**src/rtl/cordic_arbiter.sv**
```systemverilog
// rtl/cordic_arbiter.sv - round-robin arbiter sharing one CORDIC core among NUM_REQ requesters
// One transaction in flight: IDLE -> ISSUE -> WAIT -> RESPOND, with a WAIT timeout.
module cordic_arbiter #(
  parameter int NUM_REQ          = 4,
  parameter int FLOAT_DATA_WIDTH = 32,
  parameter int TIMEOUT_WIDTH    = 10,
  parameter int TIMEOUT_MAX      = 1023
) (
  input  logic                                clk,
  input  logic                                rst,
  input  logic [NUM_REQ-1:0]                  req,
  input  logic [NUM_REQ*FLOAT_DATA_WIDTH-1:0] req_angle,
  output logic [NUM_REQ-1:0]                  grant,
  output logic [NUM_REQ-1:0]                  resp_valid,
  output logic [FLOAT_DATA_WIDTH-1:0]         resp_result,
  output logic                                resp_error,
  output logic                                busy,
  output logic                                core_clk_en,
  output logic [FLOAT_DATA_WIDTH-1:0]         core_angle,
  input  logic                                core_done,
  input  logic [FLOAT_DATA_WIDTH-1:0]         core_result
);

  localparam int IDX_W = (NUM_REQ > 1) ? $clog2(NUM_REQ) : 1;

  localparam logic [1:0] ST_IDLE    = 2'd0;
  localparam logic [1:0] ST_ISSUE   = 2'd1;
  localparam logic [1:0] ST_WAIT    = 2'd2;
  localparam logic [1:0] ST_RESPOND = 2'd3;

  // The counter shows cycles already spent in WAIT, so the last allowed cycle is MAX-1.
  localparam logic [TIMEOUT_WIDTH-1:0] CNT_LAST = TIMEOUT_WIDTH'(TIMEOUT_MAX - 1);

  logic [1:0]                  state_q, state_d;
  logic [IDX_W-1:0]            last_q, last_d;
  logic [TIMEOUT_WIDTH-1:0]    cnt_q, cnt_d;
  logic [NUM_REQ-1:0]          grant_q, grant_d;
  logic [NUM_REQ-1:0]          resp_valid_q, resp_valid_d;
  logic [FLOAT_DATA_WIDTH-1:0] resp_result_q, resp_result_d;
  logic [FLOAT_DATA_WIDTH-1:0] core_angle_q, core_angle_d;
  logic                        resp_error_q, resp_error_d;
  logic                        busy_q, busy_d;
  logic                        core_clk_en_q, core_clk_en_d;

  logic                        win_found;
  logic [IDX_W-1:0]            win_idx;
  logic [IDX_W-1:0]            cand;

  // Search starts just after the previous winner; the previous winner itself is checked last.
  always_comb begin
    win_found = 1'b0;
    win_idx   = last_q;
    cand      = last_q;
    for (int k = 1; k <= NUM_REQ; k++) begin
      cand = IDX_W'((int'(last_q) + k) % NUM_REQ);
      if (!win_found && req[cand]) begin
        win_found = 1'b1;
        win_idx   = cand;
      end
    end
  end

  always_comb begin
    state_d       = state_q;
    last_d        = last_q;
    cnt_d         = '0;
    core_angle_d  = core_angle_q;
    grant_d       = '0;
    core_clk_en_d = 1'b0;
    resp_valid_d  = '0;
    resp_result_d = '0;
    resp_error_d  = 1'b0;

    case (state_q)
      ST_IDLE: begin
        if (win_found) begin
          state_d       = ST_ISSUE;
          last_d        = win_idx;
          core_angle_d  = req_angle[int'(win_idx)*FLOAT_DATA_WIDTH +: FLOAT_DATA_WIDTH];
          grant_d       = NUM_REQ'(1) << win_idx;
          core_clk_en_d = 1'b1;
        end
      end
      ST_ISSUE: begin
        state_d = ST_WAIT;
      end
      ST_WAIT: begin
        // A done on the final timeout cycle still counts as a normal completion.
        if (core_done) begin
          state_d       = ST_RESPOND;
          resp_valid_d  = NUM_REQ'(1) << last_q;
          resp_result_d = core_result;
        end else if (cnt_q == CNT_LAST) begin
          state_d      = ST_RESPOND;
          resp_valid_d = NUM_REQ'(1) << last_q;
          resp_error_d = 1'b1;
        end else begin
          cnt_d = cnt_q + TIMEOUT_WIDTH'(1);
        end
      end
      default: begin
        state_d = ST_IDLE;
      end
    endcase

    busy_d = (state_d != ST_IDLE);
  end

  always_ff @(posedge clk or negedge rst) begin
    if (!rst) begin
      state_q       <= ST_IDLE;
      last_q        <= IDX_W'(NUM_REQ - 1);
      cnt_q         <= '0;
      grant_q       <= '0;
      resp_valid_q  <= '0;
      resp_result_q <= '0;
      resp_error_q  <= 1'b0;
      busy_q        <= 1'b0;
      core_clk_en_q <= 1'b0;
      core_angle_q  <= '0;
    end else begin
      state_q       <= state_d;
      last_q        <= last_d;
      cnt_q         <= cnt_d;
      grant_q       <= grant_d;
      resp_valid_q  <= resp_valid_d;
      resp_result_q <= resp_result_d;
      resp_error_q  <= resp_error_d;
      busy_q        <= busy_d;
      core_clk_en_q <= core_clk_en_d;
      core_angle_q  <= core_angle_d;
    end
  end

  assign grant       = grant_q;
  assign resp_valid  = resp_valid_q;
  assign resp_result = resp_result_q;
  assign resp_error  = resp_error_q;
  assign busy        = busy_q;
  assign core_clk_en = core_clk_en_q;
  assign core_angle  = core_angle_q;

endmodule

```
**config.mk**
```make
export PLATFORM = asap7
export DESIGN_NAME = cordic_arbiter
export DESIGN_NICKNAME = d
export VERILOG_FILES = /design/src/rtl/cordic_arbiter.sv
export SDC_FILE = /design/constraint.sdc
export NUM_CORES = 1
export LEC_CHECK = 0
export BUFFER_PORTS_ARGS = -buffer_cell BUFx4_ASAP7_75t_R
export CORE_MARGIN = 1
export CORE_UTILIZATION = 35
export CORNER = BC
export CTS_CLUSTER_DIAMETER = 20
export DETAILED_ROUTE_END_ITERATION = 16
export PLACE_DENSITY = 0.73
export SETUP_SLACK_MARGIN = 40.0
export SLEW_MARGIN = 5
export SYNTH_ARGS = -nofsm -noshare
export SYNTH_HDL_FRONTEND = slang
export SYNTH_SLANG_ARGS = --single-unit
export TNS_END_PERCENT = 50
```
**constraint.sdc**
```tcl
# times in ps, capacitances in fF
create_clock -name clk -period 230 [get_ports clk]
set_clock_uncertainty 5 [all_clocks]
set_input_delay 11.5 -clock clk [delete_from_list [all_inputs] [get_ports clk]]
set_output_delay 11.5 -clock clk [all_outputs]
set_load 1 [all_outputs]
```
==> reports/qor.txt, run 1 <==
Critical path buffers and inverters - 1
Synth Area per Inst - 0.1477 µm²
Max-cap check violation count - 0
Slowest stage delay, CP - 61 ps
Slew Limit Fails - 0
Post-route ant nets - 0
Adder-cell share of the synthesized area - 0%
Slowest CP cell - DFFASRHQNx1
Cts bufs inserted - 9
Simple-gate share of the synthesized area - 18.64%
Commonest non-fill, non-tap cell in the layout - BUFx4
Crit-path cells - OR3x1 > BUFx6f > AND2x2 > AO221x1 > OA211x2
Die X - 15.99 µm
Fillers - 867
HP Start - req[0]
Initial core utilization - 35.72%
Final net count - 1127
Largest family of logic cells by synthesized area - compound AO/OA/AOI/OAI gates
Drt drc - 0
Critical path required time - 271 ps
CTS Root Cell - BUFx4
Largest net degree at the start of global routing - 46
Mapped cell area - 68.53 µm²
Ratio of cells with drive above 1 in the final layout - 62.18%
Count of final setup violators - 0
Pwr/cell area - 24760 mW/mm²
Min Hold Slack - 4.296 ps
# diodes - 0
Hold depth - 4
Rows - 51
WL/cell - 2.008 µm
DRT iter0 DRCs - 183
Die Span Y - 15.99 µm
Gpl congestion - 0.5337
Vias in the first global route - 6392
Max FO, Critical Path - 40
Worst-path clk slew - 23 ps
Final Hold Fails - 0
Layout area overhead - 67.64%
Synth Instances - 464
Port Buffers - 241
Area of the multi-input gates - 27.92 µm²
Area leader, netlist - DFFASRHQNx1
CTS Sinks - 89
Flop2flop setup slack - 16 ps
IO Count - 242
Worst-Margin Slew - 159.9 ps
Period minus WS final - 214.3 ps
Pre-antenna DRT Iters - 4
Commonest cells after routing, fill and taps aside - 250 x BUFx4, 168 x BUFx2, 100 x AND2x2
R2R Path End - core_angle[16]$_DFFE_PN0P_
Cell family with most CP delay - simple AND/OR/NAND/NOR gates
DIE AREA - 255.7 µm²
GRT Util Overall - 10.10%
Critical path origin - last_q[0]$_DFFE_PN1P_
Routed vias - 6580
CP Capture Type - flip-flop
Clock tree buffer depth - 2
CTS tree - done
Total gr overflow - 0
R2R cell count - 5
Routed wire length - 2143 µm
Flops & latches, synth - 89
Max Freq - 4667 MHz
Critical Path AT - 255 ps
Hold Path End - last_q[0]$_DFFE_PN1P_
HPWL after DPL - 1375 µm
RSZ-0062 raised after global routing - true
Sequential share of the synthesized area - 49.23%
Vias/cell - 6.167
Worst rel slew slack - 50.02%
Xor and xnor area share after synthesis - 0.7021%
First-pass GRT wire length - 3340 µm
Leak - 62.00 nW
HP Class - in -> reg
Critical Path Start Type - flip-flop
H-tree levels - 3
Status - completed
Count of cell types in the netlist - 27
CORE AREA - 191.8 µm²
Final Cycle Share - 93.16%
Skew-Pair Late Insertion Delay - 50 ps
Peak VDD IR - 0.006893 V
Setup TNS Final - 0 ps
RR Startpoint - last_q[0]$_DFFE_PN1P_
Yosys top cell area share - 49.23%
WS Path Type - reg -> reg
Synth warn - 1
Post-synthesis compound-gate area fraction - 21.28%
Reg area - 33.74 µm²
Synth top area cells - DFFASRHQNx1 49%, AO221x1 14%, AND2x2 13%
kinds of logic (layout without fill, tap and decap cells):
group | Yosys count | after routing
xor gates and xnor gates | 3 | 3
and+or+nand+nor | 141 | 141
other | 1 | 89
buffers and inverters | 121 | 534
AOI/OAI and AO/OA | 109 | 109
DFF | 89 | 89
stage by stage:
step | power (mW) | instance area, µm² | util (%) | instances | worst slack [ps]
6_report | 2.845 | 114.9 | 59.88 | 1067 | 15.74
3_5_place_dp | 2.313 | 98.56 | 51.38 | 876 | 16.43
3_3_place_gp | 2.306 | 98.56 | 51.38 | 876 | 18.35
2_1_floorplan | 1.885 | 72.81 | - | 552 | 27.77
4_1_cts | 2.791 | 114.1 | 59.48 | 1061 | 20.91
5_1_grt | 2.952 | 114.9 | 59.88 | 1067 | 11.70
timing repair:
action                                  CTS  global route
setup buffers                             1             2
gates resized for setup                  11             7
endpoints found under the setup margin   38            55
endpoints found under the hold margin   114             1
pin swaps                                 1             2
gates cloned                              1             3
hold buffers                            167             1
where the power goes:
part | internal (mW) | switching (mW)
clock network | 0.124 | 0.247
registers | 0.745 | 0.0804
logic | 0.957 | 0.691
total | 1.83 | 1.02
worst max path at each step:
stage	endpoint	cells past startpoint
after CTS	core_angle[27]$_DFFE_PN0P_	6
after global placement	core_angle[12]$_DFFE_PN0P_	5
after detailed placement	core_angle[5]$_DFFE_PN0P_	5
final	core_angle[16]$_DFFE_PN0P_	5
after floorplan	core_angle[24]$_DFFE_PN0P_	7
after global routing	core_angle[27]$_DFFE_PN0P_	7
tightest hold or removal path: cells and delay by family:
| family | cells | cell delay, ps |
|---|---|---|
| AND/OR/NAND/NOR | 2 | 27 |
| AO/OA/AOI/OAI | 1 | 18 |
| buffers and inverters | 1 | 16 |
sequential cells by signal, indices dropped and copies added (netlist names), 2 cells and up:
signal,cells
core_angle,32
resp_result,32
cnt_q,10
grant,4
resp_valid,4
last_q,2
state_q,2
synth_stat cells, drive strengths merged:
library cell,n
AND2,100
DFFASRHQN,89
INV,85
AO221,64
BUF,36
OA211,36
AND3,11
NAND2,8
OR4,6
OR2,5
OR3,5
NOR2,4
OAI21,4
XOR2,3
OA21,2
AND4,1
AO21,1
AOI211,1
AOI21,1
NAND3,1
TIEHI,1
per-layer routing:
layer / part of all wire [%] / global-route usage [%] / vias to the layer above / routed length (µm)
M7: 0 / 0 / - / 0
M6: 0 / 0 / 0 / 0
M5: 3.5 / 2.841 / 0 / 74
M4: 16 / 5.293 / 76 / 334
M3: 45 / 18.50 / 554 / 954
M2: 36 / 23.27 / 3470 / 781
M1: - / - / 2480 / -
area by class of cell:
class,instances,area share [%]
clock buffer,9,0.7996
clock inverter,7,1.599
inverter,85,3.262
multi-input combinational,253,24.31
sequential,89,29.37
tap,102,2.589
tie,89,3.389
timing repair buffer,433,34.69
(Power assumes the default switching activity.)
==> run 2: changes to the inputs <==
Clock period 230 ps to 250 ps, I/O delays scaled along.
==> run 2 against run 1 <==
  * Sequential power is 8.5% lower
  * First-iteration DRC count is 2.2% lower
  * Worst hold slack worse by 1.8 ps
  * Die area stayed put
  * Core utilization is 1.3 points lower
  * Clock power is 7.8% lower
  * Cell count is 1.8% lower
  * Total power is 10% lower
  * Non-clock buffer count is 20 lower
  * Register-to-register slack better by 16 ps
  * Design area is 2.2% lower
==> reports/qor.txt, run 2 (synthesis results as in run 1) <==
Status - completed
Max Freq - 4590 MHz (-1.7%)
Pwr/cell area - 22790 mW/mm² (-8.0%)
DIE AREA - 255.7 µm² (unchanged)
Fillers - 904 (+4.3%)
Worst-path clk slew - 22 ps (about the same)
Commonest non-fill, non-tap cell in the layout - BUFx4
Port Buffers - 241 (unchanged)
Routed wire length - 2077 µm (-3.1%)
Count of non-filler cells in the finished layout - 1048 (-1.8%)
CTS tree - done
Critical path buffers and inverters - 2 (+1)
Critical Path AT - 257 ps (+2 ps)
Flop pwr share - 29.5% (+0.5 points)
Ratio of cells with drive above 1 in the final layout - 61.42% (-0.76 points)
Post-route ant nets - 0 (unchanged)
Slowest CP cell - DFFASRHQNx1
Drt drc - 0 (unchanged)
Max-cap check violation count - 0 (unchanged)
# diodes - 0 (unchanged)
HP Class - in -> reg
First-pass GRT wire length - 3146 µm (-5.8%)
CP Capture Type - flip-flop
Final Cycle Share - 87.15% (-6.0 points)
H-tree levels - 3 (unchanged)
IO Count - 242 (unchanged)
Min Hold Slack - 2.459 ps (-1.837 ps)
Total gr overflow - 0 (unchanged)
Crit path top cell by count - OA211x2
Power Internal - 1.666 mW (-8.8%)
Combinational power share - 57.1% (-0.8 points)
CORE AREA - 191.8 µm² (unchanged)
Layout area overhead - 63.91%
Peak VDD IR - 0.005910 V (-14%)
Reported net switching power - 0.8934 mW (-12%)
Routed vias - 6440 (-2.1%)
Worst-Margin Slew - 140.7 ps (-19.24 ps)
Die X - 15.99 µm (unchanged)
Max FO, Critical Path - 32 (-20%)
Slew Limit Fails - 0 (unchanged)
CTS Root Cell - BUFx4
WL/cell - 1.982 µm (-1.3%)
DRT iter0 DRCs - 179 (-2.2%)
Cts bufs inserted - 9 (unchanged)
Final Hold Fails - 0 (unchanged)
HPWL after DPL - 1391 µm (+1.2%)
Pre-antenna DRT Iters - 4 (unchanged)
CTS Sinks - 89 (unchanged)
Setup TNS Final - 0 ps (unchanged)
WS Path Type - reg -> reg
Dpl cells - 870 (-0.68%)
Vias/cell - 6.145 (-0.35%)
Rows - 51 (unchanged)
GRT Util Overall - 9.577% (-0.53 points)
Cell family with most CP delay - compound AO/OA/AOI/OAI gates
Vias in the first global route - 6080 (-4.9%)
Period minus WS final - 217.9 ps (+3.626 ps)
Clock power share - 13.4% (+0.3 points)
Power, Total - 2.560 mW (-10%)
Skew-Pair Late Insertion Delay - 49 ps (-2 ps)
Initial core utilization - 35.72% (unchanged)
Slowest stage delay, CP - 48 ps (-13 ps)
RSZ-0062 raised after global routing - true
Sw Ratio - 34.90% (-0.89 points)
Critical path required time - 289 ps (+18 ps)
Worst rel slew slack - 56.03% (+6.0 points)
Critical Path Start Type - flip-flop
Crit-path cells - BUFx3 > NAND2x2 > OA211x2 > OR2x2 > BUFx6f > AO221x1 > OA211x2
Largest net degree at the start of global routing - 57 (+24%)
Final net count - 1108 (-1.7%)
Die Span Y - 15.99 µm (unchanged)
Clock tree buffer depth - 2 (unchanged)
Gpl congestion - 0.5564 (+4.3%)
Count of final setup violators - 0 (unchanged)
Commonest cells after routing, fill and taps aside - 250 x BUFx4, 156 x BUFx2, 97 x AND2x2
Leak - 61.06 nW (-1.5%)
[run 2: final timing paths]
check	end	slack (ps)	cells after the start	from
min in group asynchronous	cnt_q[8]$_DFF_PN0_	9	4	rst
worst min-delay path	core_angle[16]$_DFFE_PN0P_	2	3	req_angle[112]
max in group asynchronous	core_angle[13]$_DFFE_PN0P_	151	5	rst
worst max register to register	core_angle[3]$_DFFE_PN0P_	32	7	last_q[0]$_DFFE_PN1P_
worst max-delay path	core_angle[3]$_DFFE_PN0P_	32	7	last_q[0]$_DFFE_PN1P_
worst min register to register	resp_valid[1]$_DFF_PN0_	38	1	last_q[1]$_DFFE_PN1P_
[run 2: layout make-up]
class,count,area (µm²),share of cell area (%)
Sequential cell,89,33.74,30.04
Clock buffer,11,1.225,1.090
Timing Repair Buffer,413,37.88,33.72
Tap cell,102,2.974,2.648
Tie cell,89,3.893,3.466
Clock inverter,5,0.7290,0.6490
Inverter,85,3.747,3.336
Multi-Input combinational cell,254,28.14,25.05
[run 2: worst min-delay path: cells and delay by family]
family,cells,cell delay (ps)
AO/OA/AOI/OAI,2,42
buffers and inverters,1,15
[run 2: layer usage]
metal,track usage (%),wire length (µm)
M4,6.139,334
M5,2.982,83
M6,0,0
M3,16.95,903
M7,0,0
M2,21.45,755
[run 2: power by group through the flow]
stage	logic (mW)	registers [mW]	clock network (mW)
after floorplan	0.945	0.756	0
after global placement	1.32	0.775	0
after detailed placement	1.33	0.779	0
after CTS	1.44	0.755	0.346
after global routing	1.53	0.763	0.362
final	1.46	0.755	0.342
[run 2: metrics by stage]
stage	worst slack [ps]	instance area, µm²	util (%)
3_3_place_gp	21.52	98.04	51.10
5_1_grt	33.63	112.3	58.55
3_5_place_dp	18.93	98.04	51.10
2_1_floorplan	38.22	72.38	-
6_report	32.12	112.3	58.55
4_1_cts	39.63	110.9	57.81
[run 2: repair_timing]
| item | in CTS | in global routing |
|---|---|---|
| pin swaps | 1 | 1 |
| hold buffers | 141 | 14 |
| cloned | 1 | 1 |
| setup buffers | 5 | 0 |
| endpoints found under the hold margin | 133 | 14 |
| setup endpoints to repair | 34 | 33 |
| gates resized for setup | 2 | 6 |
==> run 3: changes to the inputs <==
Settings changed: ABC_AREA set to 1, ABC_CLOCK_PERIOD_IN_PS set to 175, PLACE_DENSITY 0.73 to 0.72.
Clock period 250 ps to 175 ps, I/O delays scaled along.
==> run 3 against run 2 <==
  * Total power grew to 3.2 times the previous value
  * Critical endpoint is now core_angle[13]$_DFFE_PN0P_
  * Area after synthesis is 28% higher
  * Non-clock buffer count is 293 higher
  * The flow now finishes with violations (negative hold slack, negative setup slack)
  * Count of clock-buffer cells in the layout is 1 lower
  * Combinational power grew to 4.5 times the previous value
  * Largest power group unchanged
==> reports/qor.txt, run 3 <==
Status - finished, violations left
Failing checks - negative hold slack, negative setup slack
Count of non-filler cells in the finished layout - 1596 (+52%)
M3 WL - 1579 µm (+75%)
Max-cap check violation count - 0 (unchanged)
Port Buffers - 241 (unchanged)
H-tree levels - 3 (unchanged)
Count of final setup violators - 45 (+45)
Mapped cell area - 87.87 µm² (+28%)
Max Freq - 3912 MHz (-15%)
Largest net degree at the start of global routing - 34 (-40%)
Ys async rst share - 100.0% (unchanged)
CTS Sinks - 89 (unchanged)
Critical Path Start Type - flip-flop
Cts bufs inserted - 9 (unchanged)
RSZ-0062 raised after global routing - true
Flops & latches, synth - 89 (unchanged)
Gpl congestion - 0.5384 (-3.2%)
Crit-path cells - BUFx6f > BUFx3 > OAI21x1 > NOR2x1 > AOI21x1 > AOI21x1 > OAI21x1 > BUFx3 > BUFx12f > BUFx3 > OAI21x1 > AOI21x1
Initial core utilization - 35.59% (-0.13 points)
Top cells by count, synth - 163 x INVx1, 134 x AOI21x1, 89 x DFFASRHQNx1, 74 x AND2x2, 48 x NAND2x1
Top Layer Used - M5
Vias/cell - 5.781 (-5.9%)
Synth Instances - 713 (+54%)
DRT iter0 DRCs - 114 (-36%)
Routed wire length - 2981 µm (+44%)
Total gr overflow - 0 (unchanged)
Ratio of cells with drive above 1 in the final layout - 56.69% (-4.7 points)
Worst-path clk slew - 22 ps (about the same)
Peak VDD IR - 0.02064 V (+250%)
Synth Flop Type - DFFASRHQNx1
Vias in the first global route - 8609 (+42%)
Post-route ant nets - 0 (unchanged)
Synth top area cells - DFFASRHQNx1 38%, AOI21x1 18%, INVx1 8.1%
GRT Util Overall - 10.28% (+0.71 points)
Clock tree buffer depth - 2 (unchanged)
First-pass GRT wire length - 4230 µm (+34%)
CORE AREA - 246.9 µm² (+29%)
WS Path Type - reg -> reg
Slowest CP cell - DFFASRHQNx1
Wire length on M2 - 935 µm (+24%)
DIE AREA - 318.4 µm² (+25%)
Die X - 17.85 µm (+12%)
Commonest non-fill, non-tap cell in the layout - BUFx2
Period minus WS final - 255.6 ps (+37.73 ps)
Critical Path AT - 286 ps (+28 ps)
WL/cell - 1.868 µm (-5.8%)
# diodes - 0 (unchanged)
CP Capture Type - flip-flop
Slew Limit Fails - 0 (unchanged)
Worst-Margin Slew - 128.6 ps (-12.10 ps)
Pre-antenna DRT Iters - 4 (unchanged)
Drt drc - 0 (unchanged)
Leak - 96.84 nW (+59%)
Skew-Pair Late Insertion Delay - 51 ps (+2 ps)
Final Cycle Share - 146.1% (+59 points)
Area leader, netlist - DFFASRHQNx1
Count of cell types in the netlist - 28 (+3.7%)
Slowest stage delay, CP - 49 ps (about the same)
Critical path required time - 205 ps (-84 ps)
Synth warn - 1 (unchanged)
Fin util - 65.52% (+7.0 points)
Rows - 58 (+14%)
HPWL after DPL - 1795 µm (+29%)
Max FO, Critical Path - 12 (-63%)
HP Class - in -> reg
Min Hold Slack - -0.01557 ps (-2.474 ps)
Most numerous cell in the Yosys netlist - INVx1
Layout area overhead - 84.10%
Final Hold Fails - 1 (+1)
Final net count - 1642 (+48%)
IO Count - 242 (unchanged)
M4 routed WL - 246 µm (-26%)
CTS tree - done
Worst rel slew slack - 59.81% (+3.8 points)
Pwr/cell area - 50210 mW/mm² (+120%)
Sequential share of the synthesized area - 38.39% (-11 points)
CTS Root Cell - BUFx4
Routed vias - 9227 (+43%)
Synth Area per Inst - 0.1232 µm² (-17%)
Die Span Y - 17.85 µm (+12%)
Commonest cells after routing, fill and taps aside - 358 x BUFx2, 180 x BUFx4, 160 x INVx1
Dpl cells - 1183 (+36%)
Yosys top cell area share - 38.39% (-11 points)
Fin worst setup slack - -80.62 ps (-112.7 ps)
## run 3: cells by family after synthesis
family	share of synthesized area [%]
XOR/XNOR	0.3650
AO/OA/AOI/OAI	24.69
AND/OR/NAND/NOR	22.98
buffers and inverters	13.52
flip-flops	38.39
other	0.04978
## run 3: what timing repair did
action                     4_1_cts  5_1_grt
hold endpoints to repair       112       33
pin swaps                       43       47
setup endpoints to repair      117      158
resized for setup               92       69
setup buffers                   14       18
hold buffers                   245      112
gates cloned                     6        2
## run 3: where the power goes
part / total [mW] / switching, mW / internal [mW]
Combinational: 6.54 / 3.35 / 3.19
Clock: 0.467 / 0.308 / 0.160
Sequential: 1.12 / 0.127 / 0.990
Total: 8.12 / 3.79 / 4.34
## run 3: final timing paths
| path | start | to | slack [ps] | depth (start not counted) |
|---|---|---|---|---|
| max in group asynchronous | rst | last_q[1]$_DFFE_PN1P_ | 75 | 5 |
| hold / removal | req_angle[5] | core_angle[5]$_DFFE_PN0P_ | -0.02 | 6 |
| hold reg to reg | core_angle[11]$_DFFE_PN0P_ | core_angle[11]$_DFFE_PN0P_ | 44 | 2 |
| setup / recovery | last_q[0]$_DFFE_PN1P_ | core_angle[13]$_DFFE_PN0P_ | -81 | 12 |
| setup reg to reg | last_q[0]$_DFFE_PN1P_ | core_angle[13]$_DFFE_PN0P_ | -81 | 12 |
| min in group asynchronous | rst | core_angle[31]$_DFFE_PN0P_ | 7 | 5 |
## run 3: area by class of cell
cell class	instances	area (µm²)
repair buffers	706	65.32
clock buffers	10	0.9914
fillers	1078	85.15
tie cells	89	3.893
flip-flops and latches	89	33.74
well taps	116	3.383
inverters	166	7.392
multi-input cells	414	46.28
clock inverters	6	0.7873
## run 3: through the flow
stage	setup TNS [ps]	total power, mW	worst slack, ps	hold slack, ps	cell area, µm²
2_1_floorplan	-2490	5.400	-69.30	-22.04	93.12
3_3_place_gp	-2715	6.464	-72.62	16.75	123.9
3_5_place_dp	-2850	6.498	-76.09	17.32	123.9
4_1_cts	-2849	7.520	-74.84	-17.72	149.6
5_1_grt	-3295	8.422	-88.20	-0.02075	161.8
6_report	-2956	8.123	-80.62	-0.01557	161.8
## run 3: metal layers
layer,vias to the layer above,GRT usage [%]
M7,-,0
M6,0,0
M5,0,4.455
M4,210,2.605
M3,625,22.20
M2,4778,20.90
M1,3614,-
## run 3: worst max-delay path: cells and delay by family (launching register included)
kind                   cells  cell delay (ps)
and+or+nand+nor            1               13
DFF                        1               49
AOI/OAI and AO/OA          6               78
buffers and inverters      5               86
